--- src/rtl/tx_port_grant_arbiter.sv ---
// Per-output-port round-robin grant arbiter for the VOQ transmit chain.
// Holds a one-hot grant until the granted manager's done pulse arrives;
// a watchdog (frozen by keep_in) forces release of a grant that never completes.
module tx_port_grant_arbiter #(
   parameter int unsigned PORT_NUB = 8,
   parameter int unsigned TIMEOUT  = 1024
) (
   input  logic                                    clk,
   input  logic                                    rst_n,
   input  logic [PORT_NUB-1:0]                     req,
   input  logic [PORT_NUB-1:0]                     done,
   input  logic                                    keep_in,
   output logic [PORT_NUB-1:0]                     grant,
   output logic                                    grant_valid,
   output logic [((PORT_NUB > 1) ? $clog2(PORT_NUB) : 1)-1:0] grant_nub,
   output logic                                    timeout_err
);

   localparam int unsigned WIDTH_SEL = (PORT_NUB > 1) ? $clog2(PORT_NUB) : 1;
   localparam int unsigned WDOG_W    = (TIMEOUT > 1) ? $clog2(TIMEOUT) : 1;

   localparam logic [1:0] ST_IDLE = 2'd0;
   localparam logic [1:0] ST_BUSY = 2'd1;
   localparam logic [1:0] ST_ERR  = 2'd2;

   logic [1:0]           state_q, state_d;
   logic [WIDTH_SEL-1:0] ptr_q, ptr_d;
   logic [WDOG_W-1:0]    wdog_q, wdog_d;
   logic [PORT_NUB-1:0]  grant_q, grant_d;
   logic                 grant_valid_q, grant_valid_d;
   logic [WIDTH_SEL-1:0] grant_nub_q, grant_nub_d;
   logic                 timeout_err_q, timeout_err_d;

   logic                 sel_found;
   logic [WIDTH_SEL-1:0] sel_idx;
   logic [WIDTH_SEL-1:0] nub_next;
   int unsigned          scan_idx;

   // Rotating-priority scan: first requester at or after ptr, wrapping.
   always_comb begin
      sel_found = 1'b0;
      sel_idx   = '0;
      scan_idx  = 0;
      for (int unsigned k = 0; k < PORT_NUB; k++) begin
         scan_idx = 32'(ptr_q) + k;
         if (scan_idx >= PORT_NUB) begin
            scan_idx = scan_idx - PORT_NUB;
         end
         if (!sel_found && req[scan_idx[WIDTH_SEL-1:0]]) begin
            sel_found = 1'b1;
            sel_idx   = scan_idx[WIDTH_SEL-1:0];
         end
      end
   end

   // Pointer value that moves priority just past the port being released.
   always_comb begin
      if (grant_nub_q == WIDTH_SEL'(PORT_NUB - 1)) begin
         nub_next = '0;
      end else begin
         nub_next = grant_nub_q + WIDTH_SEL'(1);
      end
   end

   // Next-state and registered-output computation.
   always_comb begin
      state_d       = state_q;
      ptr_d         = ptr_q;
      wdog_d        = wdog_q;
      grant_d       = grant_q;
      grant_nub_d   = grant_nub_q;
      timeout_err_d = 1'b0;

      case (state_q)
         ST_IDLE: begin
            if (!keep_in && sel_found) begin
               grant_d          = '0;
               grant_d[sel_idx] = 1'b1;
               grant_nub_d      = sel_idx;
               wdog_d           = '0;
               state_d          = ST_BUSY;
            end
         end
         ST_BUSY: begin
            if (done[grant_nub_q]) begin
               grant_d = '0;
               ptr_d   = nub_next;
               state_d = ST_IDLE;
            end else if (keep_in) begin
               wdog_d = wdog_q;
            end else if (wdog_q == WDOG_W'(TIMEOUT - 1)) begin
               grant_d       = '0;
               timeout_err_d = 1'b1;
               ptr_d         = nub_next;
               state_d       = ST_ERR;
            end else begin
               wdog_d = wdog_q + WDOG_W'(1);
            end
         end
         ST_ERR: begin
            grant_d = '0;
            state_d = ST_IDLE;
         end
         default: begin
            grant_d = '0;
            state_d = ST_IDLE;
         end
      endcase

      grant_valid_d = |grant_d;
   end

   // State and output registers with synchronous active-low reset.
   always_ff @(posedge clk) begin
      if (!rst_n) begin
         state_q       <= ST_IDLE;
         ptr_q         <= '0;
         wdog_q        <= '0;
         grant_q       <= '0;
         grant_valid_q <= 1'b0;
         grant_nub_q   <= '0;
         timeout_err_q <= 1'b0;
      end else begin
         state_q       <= state_d;
         ptr_q         <= ptr_d;
         wdog_q        <= wdog_d;
         grant_q       <= grant_d;
         grant_valid_q <= grant_valid_d;
         grant_nub_q   <= grant_nub_d;
         timeout_err_q <= timeout_err_d;
      end
   end

   assign grant       = grant_q;
   assign grant_valid = grant_valid_q;
   assign grant_nub   = grant_nub_q;
   assign timeout_err = timeout_err_q;

endmodule

--- config.mk ---
export PLATFORM = ihp-sg13g2
export DESIGN_NAME = tx_port_grant_arbiter
export DESIGN_NICKNAME = d
export VERILOG_FILES = /design/src/rtl/tx_port_grant_arbiter.sv
export SDC_FILE = /design/constraint.sdc
export NUM_CORES = 1
export LEC_CHECK = 0
export BUFFER_PORTS_ARGS = -buffer_cell sg13g2_buf_4
export CAP_MARGIN = 20
export CORE_UTILIZATION = 25
export DETAILED_ROUTE_END_ITERATION = 12
export GPL_TIMING_DRIVEN = 0
export PLACE_DENSITY_LB_ADDON = 0.15
export SETUP_SLACK_MARGIN = 0.1
export SLEW_MARGIN = 20
export SYNTH_ARGS = -nofsm -noshare
export SYNTH_HDL_FRONTEND = slang
export SYNTH_SLANG_ARGS = --single-unit
--- constraint.sdc ---
create_clock -name clk -period 1.7 [get_ports clk]
set_input_delay 0.34 -clock clk [delete_from_list [all_inputs] [get_ports clk]]
set_output_delay 0.34 -clock clk [all_outputs]
set_load 0.03 [all_outputs]
### After elaboration in Yosys (flattened, before gate mapping)

Index checks and enable logic that the tools add are counted.

* output and inout bits: 13
* flip-flop bits (word level): 28

* multiplexer cells: 64
* $lt $le $gt $ge: 19
* $add $sub $neg: 17
* bitwise logic cells: 2
* reductions and logical operators: 26
* equal/unequal tests: 10

Operators with widths (number)
* 3-bit two-way mux: 20
* 3-bit by 4-bit less-than comparator with 1-bit output (second input constant): 10
* 10-bit two-way mux: 4
* 8-bit two-way mux: 4
* 4-bit >= comparator (second input constant): 7
* 1-bit binary-select mux with 3-bit select: 9
* 3-bit by 1-bit subtractor with 3-bit output (second input constant): 8
* 10-bit one-hot mux with 2 select lines: 1
* 1-bit two-way mux: 19
* 3-bit by 3-bit adder with 4-bit output (second input constant): 4
* 8-bit one-hot mux with 2 select lines: 1
* 10-bit by 1-bit adder with 10-bit output (second input constant): 1
* 10-bit equality test (second input constant): 1
* 1-bit logical AND: 9
* 3-bit by 2-bit adder with 4-bit output (second input constant): 2
* 1-bit logical NOT: 8
* 2-bit two-way mux: 4
* 2-bit != test (second input constant): 4
* 8-bit OR reduction: 1
* 3-bit != test (second input constant): 2
* 3-bit AND reduction: 2
* 5-bit AND reduction: 1
* 3-bit by 1-bit adder with 4-bit output (second input constant): 1
* 3-bit by 4-bit >= comparator with 1-bit output (second input constant): 1
* 12 further kinds: 14

### Depth between registers and ports, before layout

Gate-level depths: netlist of the first run.

* depth in word-level cells: 33
* mapped depth: 13

### Worst setup path after synthesis of the first run

OpenSTA, ideal clock, no wires.

* kind: input to register
* start: in req[6]
* end: reg grant_q[3] (netlist: grant[3])
* slack: 0.013 ns
* arrival: 1.559 ns
* stages: 11
* setup time: 0.128 ns
* path through: buf_2 -> mux2_1 -> mux2_1 -> a221oi_1 -> and3_1 -> a21oi_1 -> o21ai_1 -> and2_1 -> buf_2 -> nand2_1 -> o21ai_1

* cells in the longest elaborated chain, start to end: 30
* elaborated cells on any way between the ends: 54
* those cells by class: 2 x order compare; 36 x mux; 16 x reduce/logical

RTL lines
* start: declaration: line 10 `input logic [PORT_NUB-1:0] req,`
* 1-bit binary-select mux with 3-bit select: line 49 `if (!sel_found && req[scan_idx[WIDTH_SEL-1:0]]) begin`
* 1-bit two-way mux (not written as such): line 49
* 1-bit two-way mux: line 49
* 1-bit logical NOT: line 49
* 1-bit logical AND: line 49
* 1-bit two-way mux: line 49
* 1-bit logical NOT: line 49
* 1-bit logical AND: line 49
* (+14 left out)
* 1-bit logical AND: line 49
* 3-bit two-way mux: line 49
* 3-bit by 4-bit less-than comparator with 1-bit output (not written as such) or 3-bit by 1-bit >= comparator with 1-bit output (tied branches): line 78 `grant_d[sel_idx] = 1'b1;`
* 1-bit logical AND (not written as such): line 78
* 1-bit two-way mux (not written as such): line 78
* 1-bit demux with 3-bit select: line 78
* 8-bit two-way mux *: line 76 `if (!keep_in && sel_found) begin`
* 8-bit one-hot mux with 2 select lines *: line 74 `case (state_q)`
* end signal: assignment: line 127 `grant_q <= grant_d;`
* end: declaration: line 29 `logic [PORT_NUB-1:0] grant_q, grant_d;`

Mark *: on every way between the ends. The rest lies on a longest branch, timed or not. The select of a mux whose other input is x is not followed.
A chain may end at the register's enable or synchronous reset.

### Worst setup path after layout of the first run

* start: reg ptr_q[1]
* end: reg grant_q[3] (netlist: grant[3])

* cells in the longest elaborated chain, start to end: 32
* elaborated cells on any way between the ends: 85
* those cells by class: 15 x add/sub; 10 x order compare; 44 x mux; 16 x reduce/logical

RTL lines
* start: declaration: line 27 `logic [WIDTH_SEL-1:0] ptr_q, ptr_d;`
* start signal: assignment: line 125 `ptr_q <= ptr_d;`
* branches (longest 30 deep; another with 3-bit by 1-bit adder with 4-bit output)
* 8-bit two-way mux *: line 76
* 8-bit one-hot mux with 2 select lines *: line 74

Every way passes the cells marked *. The select of a mux whose other input is x is not followed.

==> flow_summary_export.csv, run 1 <==
group,metric,value,unit
status,run_status,"complete, but fails checks",
status,violations,"setup timing",
global_routing,grt_pass1_wl,14.8,mm
floorplanning,rows,33,
global_routing,grt_overflow_total,0,
clock_network,numCtsBuffers,5,
timing,finalSetupTns,-1.39,ns
cells_and_area,syn_to_final_growth,35.8,%
clock_network,cts_tree,"built",
route,avgViaCountPerCell,5.89,
route,wl_metal3,4.23,mm
yosys,synth.most_common_cell,"a21oi_1",
cells_and_area,drive_above_1_share,27.8,%
yosys,synth_cells,273,
global_routing,grt_util_all_layers,4.85,%
worst_hold_path,min_path_type,"register to register",
timing,hold_viol,0,
clock_network,htreeDepth,2,
floorplanning,dieArea,26400,um^2
route,firstDrtPassIters,4,
cells_and_area,n_fill_cell,1055,
yosys,postSynthAreaPerCell,14.9,um^2
yosys,synth_warnings,1,
power,leakage,679,nW
worst_setup_path,worstPathArrival,1.86,ns
worst_setup_path,crit_required,1.77,ns
timing,rsz0062_at_grt,"true",
yosys,syn_area,4070,um^2
route,drt_iter0_drc,67,
place,dp_slack,-0.777,ns
timing,fin_skew,0.00423,ns
yosys,synth_ff_type,"dfrbpq_1",
power,power_density,311,nW/um^2
cells_and_area,nets,399,
yosys,synth_top_area_share,33.7,%
global_routing,grt_pass1_vias,2338,
yosys,synth_top_cell_by_area,"dfrbpq_1",
yosys,seq_area_frac_synth,33.7,%
place,dpl-instance-area,4860,um^2
worst_setup_path,start_kind,"register",
route,vias,2225,
place,post-dp-hpwl,6.77,mm
global_routing,grt_max_degree,9,
clock_network,cts.sinks,28,
timing,fanout_violations,0,
floorplanning,n_tap_cell,0,
timing,slew_viol_final,0,
power,vdd_ir_drop_max,2240,uV
yosys,yosysUniqueCellTypes,39,
timing,tightest_slew,0.311,ns
timing,relSlewSlack,87.6,%
timing,hold-worst-slack,0.298,ns
floorplanning,fp.dieH,163,um
timing,max_freq,0.557,GHz
place,gp_congestion,0.508,
route,ant_nets,0,
cells_and_area,final_area,5520,um^2
clock_network,clockBufferDepth,2,
clock_network,root_buffer,"buf_4",
route,drc,0,
worst_setup_path,end_kind,"register",
timing,fin_crit,1.79,ns
worst_setup_path,crit_type,"register to register",
clock_network,clkTransAtPathRegs,0.05,ns
place,portBuffers,30,
worst_setup_path,worstPathMaxFanout,5,
cells_and_area,antenna_cells,0,
yosys,ys_ff_latch,28,
floorplanning,die_w,163,um
route,wl_metal2,4.67,mm
floorplanning,pin_count,32,
yosys,synthTopCellsByCount,"29 x a21oi_1, 28 x dfrbpq_1, 27 x nand2_1, 24 x o21ai_1, 22 x nor2_1",
route,metal4_wirelength,157,um
floorplanning,coreArea,15900,um^2
run,max_cap_violations,0,
yosys,yosys-top-cells-area,"dfrbpq_1 34%, mux4_1 8.4%, a21oi_1 6.5%, mux2_1 5.4%, o21ai_1 5.4%",
route,wl_per_cell,24.0,um
global_routing,antenna_found_initial,0,
timing,fin_ws,-0.0947,ns
clock_network,insertion_delay,0.19,ns
route,routed_wl,9.06,mm
floorplanning,start_util,25.6,%
timing,finalSetupViolCount,21,
timing,fin_crit_sh,106,%
clock_network,cts_hold_buf,0,
## worst max-delay path, cell delays in order (launching register included)
cell	delay (ns)
dfrbpq_2	0.21
buf_16	0.08
buf_1	0.07
mux2_1	0.17
buf_1	0.07
mux4_1	0.20
or2_1	0.13
or4_1	0.17
a21oi_2	0.11
nor2_2	0.05
mux4_1	0.22
buf_2	0.10
o21ai_1	0.08
## layout by cell type (no fill, tap or decap), types with 4 or more instances in the layout
cell type / count
a21oi_1: 21
a21oi_2: 10
a221oi_1: 4
a22oi_1: 5
and2_1: 10
and3_1: 4
buf_1: 26
buf_16: 7
buf_2: 13
buf_4: 39
buf_8: 7
dfrbpq_1: 27
inv_1: 9
mux2_1: 12
mux4_1: 9
nand2_1: 19
nand2_2: 9
nand2b_1: 8
nand3_1: 7
nor2_1: 17
nor2_2: 6
nor2b_1: 10
nor3_1: 9
nor4_1: 4
o21ai_1: 24
or2_1: 7
tiehi: 28
## flip-flops by register name, summed over array words and instances (netlist names)
signal	cells
wdog_q	10
grant	8
grant_nub	3
ptr_q	3
state_q	2
grant_valid	1
timeout_err	1
## where the power goes
group / internal, mW / switching, mW / total [mW]
Sequential: 0.922 / 0.0146 / 0.936
Combinational: 0.287 / 0.252 / 0.539
Clock: 0.109 / 0.134 / 0.243
Total: 1.32 / 0.400 / 1.72
## area by class of cell
class	instances	area, um^2	share of cell area [%]
repair buffers	73	951	17.2
multi-input cells	218	2520	45.6
tie cells	28	203	3.68
clock buffers	5	72.6	1.31
plain buffers	14	332	6.01
inverters	12	70.8	1.28
flip-flops and latches	28	1370	24.9
## stage by stage
step,total power [mW],util (%),instances
6_report,1.72,34.8,378
5_1_grt,1.81,34.8,378
4_1_cts,1.72,34.2,372
3_5_place_dp,1.37,30.6,341
3_3_place_gp,1.36,30.1,330
2_1_floorplan,1.25,-,300
## cell families (layout without fill, tap and decap cells)
family / count (synthesis) / in the layout / synth area share [%]
flops: 28 / 28 / 33.7
simple gates: 126 / 126 / 27.7
xor+xnor: 3 / 3 / 1.07
buf+inv: 26 / 104 / 6.78
mux: 22 / 22 / 14.3
other cells: 1 / 28 / 0.178
compound gates: 67 / 67 / 16.3
## what timing repair did
action | in CTS | in global routing
resized for setup | 39 | 19
setup buffers | 26 | 6
hold endpoints to repair | 0 | 0
pin swaps | 11 | 15
setup endpoints to repair | 26 | 26
## path summary, 6_finish.rpt
path                            startpoint  endpoint  slack, ns  cells after the start
worst min-delay path              grant[1]  grant[1]       0.30                      2
worst max register to register    ptr_q[1]  grant[3]      -0.09                     12
worst max-delay path              ptr_q[1]  grant[3]      -0.09                     12
worst min register to register    grant[1]  grant[1]       0.30                      2
## routing by layer
layer   vias to the layer above  share of wire (%)  track usage [%]
Metal2                      999                 52             11.4
Metal5                        -                  0                0
Metal4                        0                1.7            0.104
Metal3                       40                 47             8.21
Metal1                     1186                  -                -
Note: power is estimated with default switching activity, not from simulation.
==> inputs of run 2 (changes only) <==
--- a/config.mk
+++ b/config.mk
@@ -8,9 +8,10 @@
 export BUFFER_PORTS_ARGS = -buffer_cell sg13g2_buf_4
 export CAP_MARGIN = 20
 export CORE_UTILIZATION = 25
+export CTS_BUF_LIST = sg13g2_buf_8
 export DETAILED_ROUTE_END_ITERATION = 12
 export GPL_TIMING_DRIVEN = 0
-export PLACE_DENSITY_LB_ADDON = 0.15
+export PLACE_DENSITY = 0.4
 export SETUP_SLACK_MARGIN = 0.1
 export SLEW_MARGIN = 20
 export SYNTH_ARGS = -nofsm -noshare
==> flow_summary_export.csv, run 2 (synthesized netlist as in run 1, its figures left out) <==
group,metric,value,unit
status,run_status,"complete, but fails checks",
status,violations,"setup timing",
cells_and_area,n_fill_cell,1070,
cells_and_area,drive_above_1_share,28.1,%
clock_network,numCtsBuffers,5,
route,drt_iter0_drc,106,
worst_setup_path,crit_type,"register to register",
worst_setup_path,ff2ff_path_depth,15,
worst_setup_path,r2r_slack,-0.14,ns
clock_network,htreeDepth,2,
worst_setup_path,end_kind,"register",
route,routed_wl,9.18,mm
timing,fin_crit_sh,108,%
cells_and_area,nets,402,
floorplanning,rows,33,
cells_and_area,antenna_cells,0,
floorplanning,die_w,163,um
clock_network,clockBufferDepth,2,
place,dpl-instance-area,4860,um^2
clock_network,clkTransAtPathRegs,0.03,ns
clock_network,insertion_delay,0.14,ns
place,post-dp-hpwl,6.81,mm
clock_network,cts.sinks,28,
floorplanning,coreArea,15900,um^2
place,gp_congestion,0.524,
global_routing,grt_max_degree,9,
worst_hold_path,holdPathStages,2,
route,firstDrtPassIters,4,
worst_setup_path,crit_required,1.72,ns
cells_and_area,finish.utilization,35.5,%
floorplanning,n_tap_cell,0,
timing,tightest_slew,0.317,ns
route,ant_nets,0,
floorplanning,pin_count,32,
timing,rsz0062_at_grt,"true",
power,leakage,670,nW
cells_and_area,largest-register,"wdog_q",
worst_setup_path,worstPathArrival,1.86,ns
worst_setup_path,start_kind,"register",
clock_network,root_buffer,"buf_8",
cells_and_area,syn_to_final_growth,38.4,%
floorplanning,fp.dieH,163,um
cells_and_area,final_area,5630,um^2
timing,fin_skew,0.00263,ns
run,max_cap_violations,0,
timing,fin_crit,1.84,ns
timing,fin_ws,-0.140,ns
route,avgViaCountPerCell,5.81,
timing,slew_viol_final,0,
global_routing,antenna_found_initial,0,
global_routing,grt_pass1_wl,14.9,mm
clock_network,cts_tree,"built",
timing,relSlewSlack,87.4,%
cells_and_area,final_cells,381,
power,power_density,333,nW/um^2
worst_setup_path,worstPathMaxFanout,6,
timing,max_freq,0.543,GHz
floorplanning,start_util,25.6,%
global_routing,grt_pass1_vias,2353,
place,dp_slack,-0.809,ns
route,wl_per_cell,24.1,um
global_routing,grt_overflow_total,0,
clock_network,cts_hold_buf,0,
place,dp_cells,341,
route,vias,2215,
timing,fanout_violations,0,
worst_setup_path,reg2reg_from,"ptr_q[1]",
timing,hold_viol,0,
route,drc,0,
cells_and_area,largest_reg_flops,10,
cells_and_area,mostFrequentLayoutCells,"32 x buf_4, 28 x buf_1, 28 x tiehi",
power,p_total,1.87,mW
timing,finalSetupViolCount,20,
worst_setup_path,timing.rr.end,"grant[3]",
place,portBuffers,30,
cells_and_area,mostFrequentLayoutCell,"buf_4",
global_routing,grt_util_all_layers,4.88,%
worst_setup_path,worstSetupStartpoint,"ptr_q[1]",
floorplanning,dieArea,26400,um^2
worst_hold_path,min_path_type,"register to register",
power,vdd_ir_drop_max,2340,uV
worst_setup_path,cp-endpoint,"grant[3]",
run 2: metal layers:
layer   global-route usage, %  routed length, um  vias to the layer above
Metal1                      -                  -                     1190
Metal2                   11.4               4770                     1001
Metal3                   8.38               4320                       24
Metal4                      0                 91                        0
Metal5                      0                  0                        -
run 2: final cells by class:
class	count	area [um^2]	share of cell area [%]
multi-input cells	218	2510	44.6
flip-flops and latches	28	1370	24.4
repair buffers	76	1020	18.1
plain buffers	14	332	5.90
tie cells	28	203	3.61
clock buffers	5	118	2.09
inverters	12	72.6	1.29
run 2: repair_timing:
item | 4_1_cts | 5_1_grt
endpoints found under the setup margin | 26 | 26
hold endpoints to repair | 0 | 0
setup buffers | 31 | 4
resized for setup | 43 | 19
pin swaps | 14 | 18
run 2: critical path, cell delays in order (launching register included):
cell and delay, ns:
dfrbpq_2 0.20, buf_16 0.08, buf_16 0.06, buf_16 0.07, buf_16 0.06, buf_16 0.06, mux4_1 0.15, mux2_1 0.15
buf_1 0.08, inv_2 0.04, nand4_1 0.10, nor2b_2 0.12, nor2b_1 0.08, mux4_1 0.26, buf_2 0.11, o21ai_1 0.08
run 2: where the power goes:
group	switching [mW]	total, mW	internal, mW
combinational	0.256	0.559	0.303
clock	0.156	0.374	0.217
sequential	0.0154	0.941	0.926
run 2: how the worst min path moves through the flow:
stage          startpoint         to  slack (ns)
6_report         grant[5]   grant[5]        0.29
5_1_grt          grant[6]   grant[6]        0.32
4_1_cts          grant[5]   grant[5]        0.30
3_5_place_dp     grant[5]   grant[5]        0.29
2_1_floorplan   wdog_q[7]  wdog_q[7]        0.29
3_3_place_gp     grant[5]   grant[5]        0.29
run 2: per-stage QoR:
stage	TNS, ns	hold WS [ns]
after global routing	-4.17	0.324
after detailed placement	-14.30	0.289
after CTS	-1.58	0.300
after floorplan	0	0.293
final	-1.83	0.295
after global placement	-4.98	0.288
